### src/rtl/instr_sequencer.sv
`default_nettype none
// +-----------------------------------------------------------------------------+
// | Module   : instr_sequencer                                                  |
// | Brief    : Multi-cycle FETCH/DECODE/EXEC/MEM/WB sequencer with HALT/BEQ.    |
// |            Optional retired-instruction counter under SEQ_PERF_CNT_EN.      |
// | Revision : 1.0                                                              |
// +-----------------------------------------------------------------------------+
module instr_sequencer #(
   parameter logic [31:0] RESET_PC   = 32'h0000_0000,
   parameter logic [3:0]  ALU_ADD_OP = 4'b0010
) (
   input  logic        clk,
   input  logic        rst_n,
   input  logic        start,
   input  logic [31:0] instruction,
   input  logic [31:0] data_read,
   input  logic [31:0] src1_data,
   input  logic [31:0] src2_data,
   input  logic [31:0] alu_result,
   output logic [31:0] pc,
   output logic [1:0]  reg_src1,
   output logic [1:0]  reg_src2,
   output logic        reg_wr_en,
   output logic [1:0]  reg_wr_addr,
   output logic [31:0] reg_wr_data,
   output logic [31:0] alu_a,
   output logic [31:0] alu_b,
   output logic [3:0]  alu_op,
   output logic        mem_en,
   output logic        mem_rw,
   output logic [31:0] mem_addr,
   output logic [31:0] mem_wdata,
   output logic        busy,
   output logic        halted,
   output logic [15:0] instr_count
);

   typedef enum logic [2:0] {
      S_IDLE   = 3'd0,
      S_FETCH  = 3'd1,
      S_DECODE = 3'd2,
      S_EXEC   = 3'd3,
      S_MEM    = 3'd4,
      S_WB     = 3'd5,
      S_HALT   = 3'd6
   } state_t;

   localparam logic [1:0] C_CLS_ALU   = 2'b00;
   localparam logic [1:0] C_CLS_LOAD  = 2'b01;
   localparam logic [1:0] C_CLS_STORE = 2'b10;
   localparam logic [1:0] C_CLS_CTRL  = 2'b11;

   logic [1:0]  r_rst_sync;
   logic        w_rst_n;
   state_t      r_state;
   state_t      w_next;
   logic [31:0] r_pc;
   logic [31:0] r_ir;
   logic [31:0] r_a;
   logic [31:0] r_b;
   logic [31:0] r_alu_out;
   logic [31:0] r_mdr;

   logic [1:0]  w_cls;
   logic [3:0]  w_op;
   logic [31:0] w_imm;
   logic        w_is_halt;
   logic        w_is_beq;
   logic [31:0] w_pc_plus4;
   logic [31:0] w_pc_next;
   logic        w_unused_bits;

   // Assertion is immediate; release is delayed by two clk edges.
   always_ff @(posedge clk or negedge rst_n) begin
      if (!rst_n) r_rst_sync <= 2'b00;
      else        r_rst_sync <= {r_rst_sync[0], 1'b1};
   end
   assign w_rst_n = r_rst_sync[1];

   assign w_cls         = r_ir[31:30];
   assign w_op          = r_ir[29:26];
   assign w_imm         = {{16{r_ir[15]}}, r_ir[15:0]};
   assign w_is_halt     = (w_cls == C_CLS_CTRL) && r_ir[29];
   assign w_is_beq      = (w_cls == C_CLS_CTRL) && !r_ir[29];
   assign w_pc_plus4    = r_pc + 32'd4;
   assign w_pc_next     = (w_is_beq && (r_a == r_b)) ? (w_pc_plus4 + {w_imm[29:0], 2'b00})
                                                     : w_pc_plus4;
   assign w_unused_bits = &{r_ir[19:16], 1'b0};

   always_ff @(posedge clk or negedge w_rst_n) begin
      if (!w_rst_n) begin
         r_state   <= S_IDLE;
         r_pc      <= RESET_PC;
         r_ir      <= 32'd0;
         r_a       <= 32'd0;
         r_b       <= 32'd0;
         r_alu_out <= 32'd0;
         r_mdr     <= 32'd0;
      end else begin
         r_state <= w_next;
         case (r_state)
            S_FETCH:  r_ir <= instruction;
            S_DECODE: begin
               r_a <= src1_data;
               r_b <= src2_data;
            end
            S_EXEC: begin
               r_alu_out <= alu_result;
               r_pc      <= w_pc_next;
            end
            S_MEM: if (w_cls == C_CLS_LOAD) r_mdr <= data_read;
            default: ;
         endcase
      end
   end

   always_comb begin
      w_next      = r_state;
      reg_src1    = 2'd0;
      reg_src2    = 2'd0;
      reg_wr_en   = 1'b0;
      reg_wr_addr = 2'd0;
      reg_wr_data = 32'd0;
      alu_a       = 32'd0;
      alu_b       = 32'd0;
      alu_op      = 4'd0;
      mem_en      = 1'b0;
      mem_rw      = 1'b0;
      mem_addr    = 32'd0;
      mem_wdata   = 32'd0;

      if (r_state inside {S_DECODE, S_EXEC, S_MEM, S_WB}) begin
         reg_src1 = r_ir[23:22];
         reg_src2 = r_ir[21:20];
      end

      case (r_state)
         S_IDLE:   if (start) w_next = S_FETCH;
         S_FETCH:  w_next = S_DECODE;
         S_DECODE: w_next = w_is_halt ? S_HALT : S_EXEC;
         S_EXEC: begin
            alu_a = r_a;
            if (w_cls == C_CLS_LOAD || w_cls == C_CLS_STORE) begin
               alu_b  = w_imm;
               alu_op = ALU_ADD_OP;
               w_next = S_MEM;
            end else begin
               alu_b  = r_b;
               alu_op = w_op;
               w_next = (w_cls == C_CLS_ALU) ? S_WB : S_FETCH;
            end
         end
         S_MEM: begin
            mem_en    = 1'b1;
            mem_rw    = (w_cls == C_CLS_STORE);
            mem_addr  = r_alu_out;
            mem_wdata = r_b;
            w_next    = (w_cls == C_CLS_LOAD) ? S_WB : S_FETCH;
         end
         S_WB: begin
            reg_wr_en   = 1'b1;
            reg_wr_addr = r_ir[25:24];
            reg_wr_data = (w_cls == C_CLS_LOAD) ? r_mdr : r_alu_out;
            w_next      = S_FETCH;
         end
         S_HALT:   if (start) w_next = S_FETCH;
         default:  w_next = S_IDLE;
      endcase
   end

   assign pc     = r_pc;
   assign busy   = (r_state != S_IDLE) && (r_state != S_HALT);
   assign halted = (r_state == S_HALT);

`ifdef SEQ_PERF_CNT_EN
   logic [15:0] r_instr_count;
   logic        w_retire;

   // An instruction retires when control returns to FETCH from a work state.
   assign w_retire = (w_next == S_FETCH) && (r_state inside {S_EXEC, S_MEM, S_WB});

   always_ff @(posedge clk or negedge w_rst_n) begin
      if (!w_rst_n)      r_instr_count <= 16'd0;
      else if (w_retire) r_instr_count <= r_instr_count + 16'd1;
   end
   assign instr_count = r_instr_count;
`else
   assign instr_count = 16'h0000;
`endif

endmodule
`default_nettype wire

### config.mk
export PLATFORM = ihp-sg13g2
export DESIGN_NAME = instr_sequencer
export DESIGN_NICKNAME = d
export VERILOG_FILES = /design/src/rtl/instr_sequencer.sv
export SDC_FILE = /design/constraint.sdc
export NUM_CORES = 1
export LEC_CHECK = 0
export BUFFER_PORTS_ARGS = -buffer_cell sg13g2_buf_2
export CAP_MARGIN = 20
export CORE_UTILIZATION = 30
export DETAILED_ROUTE_END_ITERATION = 10
export GPL_ROUTABILITY_DRIVEN = 0
export PLACE_DENSITY = 0.58
export SLEW_MARGIN = 20
export SYNTH_ARGS = -nofsm -noshare
export SYNTH_HDL_FRONTEND = slang
export SYNTH_SLANG_ARGS = --single-unit
### constraint.sdc
create_clock -name clk -period 3.4 [get_ports clk]
set_input_delay 0.17 -clock clk [delete_from_list [all_inputs] [get_ports clk]]
set_output_delay 0.17 -clock clk [all_outputs]
set_load 0.05 [all_outputs]
# After elaboration in Yosys (flattened, before gate mapping)
# Index checks and enable logic that the tools add are counted.
# classes
n_eq_ne	12
muxes	22
n_reduce_logical	12
addsub	2
# op_table
operator	count
$mux 32	8
$add 32x3->32 const B	1
$add 32x32->32	1
$eq 32x32->1	1
$pmux 3 s6	1
$mux 3	5
$eq 3x3->1 const B	3
$mux 4	2
$eq 3x2->1 const B	2
$mux 2	3
$eq 2x2->1 const B	2
$logic_and 1x1->1	4
$reduce_bool 4->1	1
$eq 3x1->1 const B	1
$logic_not 3->1	1
$mux 1	3
$ne 3x3->1 const B	1
$reduce_bool 3->1	1
$eq 2x1->1 const B	1
$logic_not 2->1	1
$ne 2x1->1 const B	1
$reduce_and 2->1	1
$reduce_or 2->1	1
$logic_not 1->1	1
$logic_or 1x1->1	1
# totals
wordCells	56
out_inout_bits	223
in_bits	163
reg_bits	197

# Longest topological paths before layout
# Gate-level depths: netlist of run 1.
# logic_depth
ltp_word	4
mapped_depth	17
depth_no_buf	12

# Worst setup path after synthesis of run 1
# Ideal clock, no wire load.
# synth_path
path_kind	register to register
startpoint	reg r_pc[4], in the netlist pc[4]
endpoint	reg r_pc[26], in the netlist pc[26]
arrival_ns	2.214
stages_incl_launch_ff	16
path_buffers	4
slack_ns	1.062
cell_sequence	dfrbpq_1 > buf_8 > nand4_1 > buf_4 > nor4_2 > and3_2 > buf_8 > and2_1 > buf_8 > nand4_1 > xor2_1 > or4_1 > a21o_1 > nand3_1 > nand3b_1 > xnor2_1
# synth_via
elab_chain_cells	3
# synth_rtl
item	line_no	text
from (decl)	57	logic [31:0] r_pc;
from (signal assigned)	109	r_pc <= w_pc_next;
$add 32x3->32 *	85	assign w_pc_plus4 = r_pc + 32'd4;
$add 32x32->32	86	assign w_pc_next = (w_is_beq && (r_a == r_b)) ? (w_pc_plus4 + {w_imm[29:0], 2'b00})
$mux 32 *	86	
# Mark *: on every way between the ends. The rest lies on a longest branch, timed or not.
# A chain may end at the register's enable or synchronous reset.

# Worst setup path in the final report of run 1
# layout_path
startpoint	reg r_pc[5], in the netlist pc[5]
endpoint	reg r_pc[30], in the netlist pc[30]
# Same word-level chain as after synthesis.

==> results of run 1 <==
==> metrics by stage <==
stage	util (%)	power [µW]	cell area (µm²)	hold WS [ps]	worst slack, ps
5_1_grt	40.52	12150	29330	44.65	217.3
3_5_place_dp	34.88	9270	25250	184.7	485.8
2_1_floorplan	-	7988	22050	183.6	1062
3_3_place_gp	34.88	9228	25250	185.9	546.1
4_1_cts	40.52	11570	29330	33.68	465.4
6_report	40.52	11550	29330	51.02	466.3
==> metal layers <==
metal / GRT usage [%] / part of all wire, % / vias to the layer above
Metal3: 14.51 / 46 / 324
Metal5: 0 / 0.038 / -
Metal1: - / - / 6035
Metal2: 21.61 / 51 / 5813
Metal4: 0.1233 / 3.1 / 8
==> worst reg2reg max path: cells and delay by family (launching register included) <==
family | cells | stage delay, ps
and+or+nand+nor | 5 | 1250
AOI/OAI and AO/OA | 3 | 760
DFF | 1 | 230
xor gates and xnor gates | 2 | 220
muxes | 2 | 350
==> what timing repair did <==
item / in CTS / in global routing
hold buffers: 157 / 0
endpoints found under the hold margin: 158 / 0
resized for setup: 0 / 0
endpoints found under the setup margin: 0 / 0
==> placed cells by master (no fill, tap or decap) <==
master / synthesis / routed
nand3_1: 32 / 32
and4_1: 3 / 3
nand4_1: 28 / 28
a221oi_1: 15 / 15
nand2_1: 183 / 183
nor4_1: 20 / 20
dfrbpq_1: 191 / 190
nor2b_1: 9 / 9
buf_1: 120 / 149
tielo: 1 / 18
dfrbpq_2: 0 / 1
buf_8: 5 / 33
mux2_1: 155 / 155
nand2_2: 3 / 3
nand3b_1: 7 / 7
and3_2: 1 / 1
dlygate4sd3_1: 0 / 157
a22oi_1: 14 / 14
nor3_1: 19 / 19
or2_1: 15 / 15
or4_1: 4 / 4
o21ai_1: 76 / 76
a21o_1: 14 / 14
and2_1: 123 / 123
buf_2: 13 / 365
xor2_1: 17 / 17
nor4_2: 4 / 4
nor2_1: 65 / 65
buf_16: 0 / 16
a21oi_1: 111 / 111
inv_1: 40 / 41
or3_1: 5 / 5
nor2_2: 3 / 3
tiehi: 1 / 1
nand2b_1: 13 / 13
nor3_2: 3 / 3
and3_1: 9 / 9
xnor2_1: 71 / 71
==> power by group <==
part,internal (µW),switching [µW]
clock,1400,746
sequential,4400,609
combinational,1800,2580
total,7610,3940
==> state kept, by name, summed over array words and instances, names as in the netlist <==
signal,count
r_a,32
r_alu_out,32
r_b,32
r_mdr,32
pc,30
r_ir,28
r_state,3
r_rst_sync,2
==> how the worst min path moves through the flow <==
stage                               to  slack [ps]  depth (start not counted)
6_report           r_ir[3]$_DFFE_PN0P_          50                          3
4_1_cts            r_ir[3]$_DFFE_PN0P_          30                          3
2_1_floorplan  r_rst_sync[1]$_DFF_PN0_         180                          0
3_5_place_dp   r_rst_sync[1]$_DFF_PN0_         180                          0
3_3_place_gp   r_rst_sync[1]$_DFF_PN0_         190                          0
5_1_grt            r_ir[3]$_DFFE_PN0P_          40                          3
==> kinds of logic (layout without fill, tap and decap cells) <==
kind of cell	count (synthesis)	in the layout	synth area share, %
buffers and inverters	183	761	6.373
other	2	19	0.06622
muxes	155	155	12.83
and+or+nand+nor	549	549	21.98
xor gates and xnor gates	88	88	5.827
AOI/OAI and AO/OA	230	230	10.24
DFF	191	191	42.68
==> layout make-up <==
class                           instances  share of cell area [%]
Multi-Input combinational cell       1022                   38.02
Sequential cell                       191                   31.90
Timing Repair Buffer                  670                   23.69
Clock buffer                           50                   5.152
Inverter                               40                  0.7423
Tie cell                               19                  0.4701
Clock inverter                          1                 0.01856
==> flow_summary_export.csv, run 1 <==
group,metric,value,unit
critical_path,crit_arrival,3190,ps
pwr,leakagePower,2.901,µW
logic_synthesis,yosysWarnings,1,
placed_design,port_buffers,363,
layout,nNetsFinal,2156,
die,initial_utilization,30.28,%
routing,drt-metal2-wl,32.99,mm
logic_synthesis,netlist_instances,1398,
critical_path,crit_cells,12,
sta,fin_setup_tns,0,ps
sta,finalCriticalPeriod,2934,ps
logic_synthesis,ys_ff_latch,191,
global_route,first_global_vias,12477,
sta,fin_crit_sh,86.28,%
logic_synthesis,yosysMostFrequentCell,"dfrbpq_1",
critical_path,critPathLaunch,"pc[5]$_DFFE_PN0P_",
critical_path,r2r_setup_slack,470,ps
logic_synthesis,synth_top_area_share,42.68,%
cts,cts_tree,"done",
logic_synthesis,netlist_area,0.02192,mm²
logic_synthesis,synth_area_leaders,"dfrbpq_1, mux2_1, nand2_1, and2_1, xnor2_1",
sta,finalSetupViolations,0,
logic_synthesis,synth_cell_types,36,
critical_path,endpoint,"pc[30]$_DFFE_PN0P_",
routing,dr_wl_metal3,30.26,mm
logic_synthesis,yosys_most_used_dff,"dfrbpq_1",
critical_path,cp.buffers_inverters,0,
pwr,irDropWorstVdd,7.412,mV
critical_path,rr_worst_depth,12,
sta,slew_viol_final,0,
die,die_h,305.3,µm
die,dieArea,0.09322,mm²
pwr,powerDensity,393.8,mW/mm²
routing,antenna_left,0,
routing,vias,12180,
critical_path,crit_path_end_kind,"flop",
routing,post_drt_wl_per_cell,32.77,µm
routing,drt_iter0_markers,833,
critical_path,r2r_end,"pc[30]$_DFFE_PN0P_",
critical_path,rr_startpoint,"pc[5]$_DFFE_PN0P_",
logic_synthesis,ys_seq_area_share,42.68,%
critical_path,cp.required,3650,ps
placed_design,dp.cells,1785,
logic_synthesis,synth_common_cells,"dfrbpq_1, nand2_1, mux2_1, and2_1, buf_1",
outcome,status,"complete, but fails checks",
die,tapCellCount,0,
layout,drive_gt1_share,21.53,%
layout,regArea,0.009359,mm²
outcome,violations,"max-fanout violations",
cts,cts_root_buffer,"buf_8",
hold_path,min_from,"instruction[3]",
critical_path,path_max_fanout,7,
sta,finalHoldViolCount,0,
logic_synthesis,syn_area_per_cell,15.68,µm²
cts,path_clk_slew,30,ps
global_route,overflow,0,
layout,fill_cells,4456,
cts,clk_path_buf_depth,3,
sta,worst_pin_slew,710.6,ps
layout,multi_input_area,0.01115,mm²
routing,wl_metal4,2.034,mm
routing,vias_per_cell,6.111,
layout,syn_to_final_growth,33.81,%
critical_path,critical_path.max_stage_delay,510,ps
critical_path,critPathKind,"flop to flop",
sta,rsz0062_at_grt,"false",
critical_path,crit_path_start_kind,"flop",
run,drv_cap,0,
layout,fin_cells,1993,
placed_design,dpl.hpwl,50.51,mm
critical_path,path_delay_family,"simple AND/OR/NAND/NOR gates",
sta,drv_fanout,1,
sta,relSlewSlack,71.66,%
die,coreArea,0.07240,mm²
routing,routed_wl,65.31,mm
global_route,antenna_found_initial,0,
sta,clock_skew,16.18,ps
logic_synthesis,yosysTopAreaCell,"dfrbpq_1",
critical_path,cp_slowest_cell,"nor4_1",
routing,firstDrtPassIters,5,
sta,max_freq,340.9,MHz
cts,clk_latency,390,ps
cts,cts.sinks,191,
cts,cts_setup_buffers,0,
cts,h-tree-depth,5,
die,fp.dieW,305.3,µm
routing,drc_errors,0,
layout,num_antenna_cells,0,
cts,cts_buffers,49,
hold_path,hp-class,"input port to flop",
die,num_io_pins,386,
die,rows,71,
global_route,grt_max_degree,17,
global_route,grt_pass1_wl,95.05,mm
critical_path,cp_cell_sequence,"nand4_1 > nor4_1 > xnor2_1 > and2_1 > or2_1 > o21ai_1 > a21oi_1 > o21ai_1 > nand2_2 > mux2_1 > mux2_1 > xnor2_1",
global_route,grt_use_total,8.890,%
Power figures use the tool's default switching activity.
==> inputs of run 2 (changes only) <==
CORE_UTILIZATION = 35   (was 30)
PLACE_DENSITY = 0.65   (was 0.58)
==> run 2 against run 1 <==
Net effect: the flow still finishes with violations (max-fanout violations); via count increased by 0.69%; combinational power about the same; global-route usage up 1.5 points; sequential power about the same; sequential cell count unchanged; critical path type unchanged; largest cell class unchanged; largest power group unchanged; highest routed layer unchanged.
==> flow_summary_export.csv, run 2 (synthesized netlist as in run 1, its figures left out) <==
group,metric,value,unit
outcome,status,"complete, but fails checks",
outcome,violations,"max-fanout violations",
layout,multi_input_area,0.01115,mm²
die,tapCellCount,0,
die,fp.dieW,285.3,µm
die,rows,65,
cts,clk_path_buf_depth,3,
placed_design,dpl_cell_area,0.02520,mm²
cts,clk_latency,380,ps
pwr,power,11560,µW
sta,finalCriticalPeriod,2991,ps
pwr,power_frac_comb,37.7,%
pwr,clockPowerShare,18.8,%
routing,firstDrtPassIters,4,
sta,rsz0062_at_grt,"false",
critical_path,critPathLaunch,"pc[5]$_DFFE_PN0P_",
die,num_io_pins,386,
hold_path,min_from,"start",
die,initial_utilization,35.75,%
critical_path,cp_cell_sequence,"nand4_1 > buf_1 > nor4_1 > buf_1 > nand3_1 > o21ai_1 > nand2_1 > a221oi_1 > nor2_1 > o21ai_1 > buf_1 > nor3_1 > o21ai_1 > mux2_1 > xnor2_1",
sta,clock_skew,11.12,ps
run,drv_cap,0,
cts,ctsResizeCount,0,
sta,slew_viol_final,0,
critical_path,crit_arrival,3240,ps
layout,num_antenna_cells,0,
cts,cts_root_buffer,"buf_8",
layout,fill_cells,3507,
cts,path_clk_slew,40,ps
die,dieArea,0.08138,mm²
placed_design,port_buffers,363,
sta,max_freq,334.3,MHz
global_route,first_global_vias,12470,
cts,cts_tree,"done",
layout,nNetsFinal,2149,
routing,vias_per_cell,6.175,
layout,syn_to_final_growth,33.56,%
layout,final_common_cell,"buf_2",
critical_path,crit_path_start_kind,"flop",
routing,post_drt_wl_per_cell,33.45,µm
global_route,grt_pass1_wl,96.14,mm
critical_path,path_max_fanout,7,
pwr,irDropWorstVdd,6.192,mV
sta,finalSetupViolations,0,
die,die_h,285.3,µm
sta,relSlewSlack,79.38,%
cts,cts_buffers,49,
sta,fin_setup_tns,0,ps
critical_path,cp.required,3650,ps
critical_path,rr_startpoint,"pc[5]$_DFFE_PN0P_",
routing,drt_iter0_markers,762,
cts,cts.sinks,191,
critical_path,cp.buffers_inverters,3,
routing,vias,12264,
placed_design,dpl.hpwl,50.71,mm
global_route,antenna_found_initial,0,
routing,dr_wl_metal3,30.28,mm
pwr,p_sw_share,34.28,%
layout,regArea,0.009359,mm²
pwr,leakagePower,2.233,µW
global_route,grt_use_total,10.39,%
pwr,internal_power,7598,µW
sta,fin_crit_sh,87.98,%
layout,final_cell_mix,"buf_2, dfrbpq_1, nand2_1",
hold_path,hp-class,"input port to flop",
routing,routed_wl,66.43,mm
critical_path,cp_slowest_cell,"o21ai_1",
layout,fin_area,0.02928,mm²
die,coreArea,0.06133,mm²
routing,drt-metal2-wl,32.93,mm
sta,holdWs,40.17,ps
pwr,seqPwrFrac,43.5,%
routing,wl_metal4,3.161,mm
pwr,p_switching,3964,µW
layout,final_util,47.74,%
sta,finalHoldViolCount,0,
sta,drv_fanout,1,
critical_path,path_delay_family,"simple AND/OR/NAND/NOR gates",
pwr,powerDensity,395.0,mW/mm²
layout,drive_gt1_share,21.50,%
routing,antenna_left,0,
critical_path,critical_path.max_stage_delay,410,ps
sta,worst_pin_slew,516.9,ps
global_route,grt_max_degree,17,
global_route,overflow,0,
routing,drc_errors,0,
cts,h-tree-depth,5,
critical_path,crit_path_end_kind,"flop",
critical_path,critPathKind,"flop to flop",
-- run 2: changes by cell type in the layout (fill, tap and decap cells not counted) --
| cell | change |
|---|---|
| buf_1 | -5 |
| buf_2 | -2 |
-- run 2: final timing paths --
path / depth (start not counted) / slack, ps / to
setup / recovery: 15 / 410 / pc[23]$_DFFE_PN0P_
hold / removal: 3 / 40 / r_state[0]$_DFFE_PN0P_
setup reg to reg: 15 / 410 / pc[23]$_DFFE_PN0P_
hold reg to reg: 0 / 190 / r_rst_sync[1]$_DFF_PN0_
max in group asynchronous: 4 / 2010 / r_alu_out[10]$_DFFE_PN0P_
min in group asynchronous: 2 / 340 / r_rst_sync[1]$_DFF_PN0_
-- run 2: area by class of cell --
cell class	instances	share of cell area [%]
sequential	191	31.96
tie	19	0.4710
timing repair buffer	663	23.55
clock inverter	1	0.01859
inverter	40	0.7436
clock buffer	50	5.162
multi-input combinational	1022	38.09
-- run 2: what timing repair did --
| action | in CTS | in global routing |
|---|---|---|
| setup buffers | 0 | 0 |
| hold buffers | 157 | 0 |
| endpoints found under the hold margin | 158 | 0 |
-- run 2: power groups by stage --
| stage | sequential (µW) | clock [µW] | combinational, µW |
|---|---|---|---|
| 5_1_grt | 5130 | 2300 | 4720 |
| 6_report | 5030 | 2180 | 4360 |
| 2_1_floorplan | 4820 | 0 | 3160 |
| 3_3_place_gp | 5040 | 0 | 4150 |
| 3_5_place_dp | 5060 | 0 | 4210 |
| 4_1_cts | 5030 | 2210 | 4340 |
-- run 2: worst register-to-register path, stage by stage, from the launching register on --
cell	delay [ps]
dfrbpq_1	240
nand4_1	150
buf_1	200
nor4_1	360
buf_1	220
nand3_1	100
o21ai_1	60
nand2_1	70
a221oi_1	200
nor2_1	120
o21ai_1	410
buf_1	240
nor3_1	70
o21ai_1	120
mux2_1	190
xnor2_1	90
-- run 2: metrics by stage --
| step | instances | setup slack, ps |
|---|---|---|
| finish | 1986 | 408.6 |
| global route | 1986 | 212.4 |
| CTS | 1986 | 474.4 |
| detailed placement | 1778 | 487.7 |
| global placement | 1778 | 508.2 |
| floorplan | 1415 | 1062 |
-- run 2: layer usage --
layer   part of all wire [%]  GRT usage [%]  vias to the layer above
Metal5                 0.078              0                        -
Metal4                   4.8         0.4954                        4
Metal3                    46          17.03                      480
Metal2                    50          24.79                     5756
Metal1                     -              -                     6024
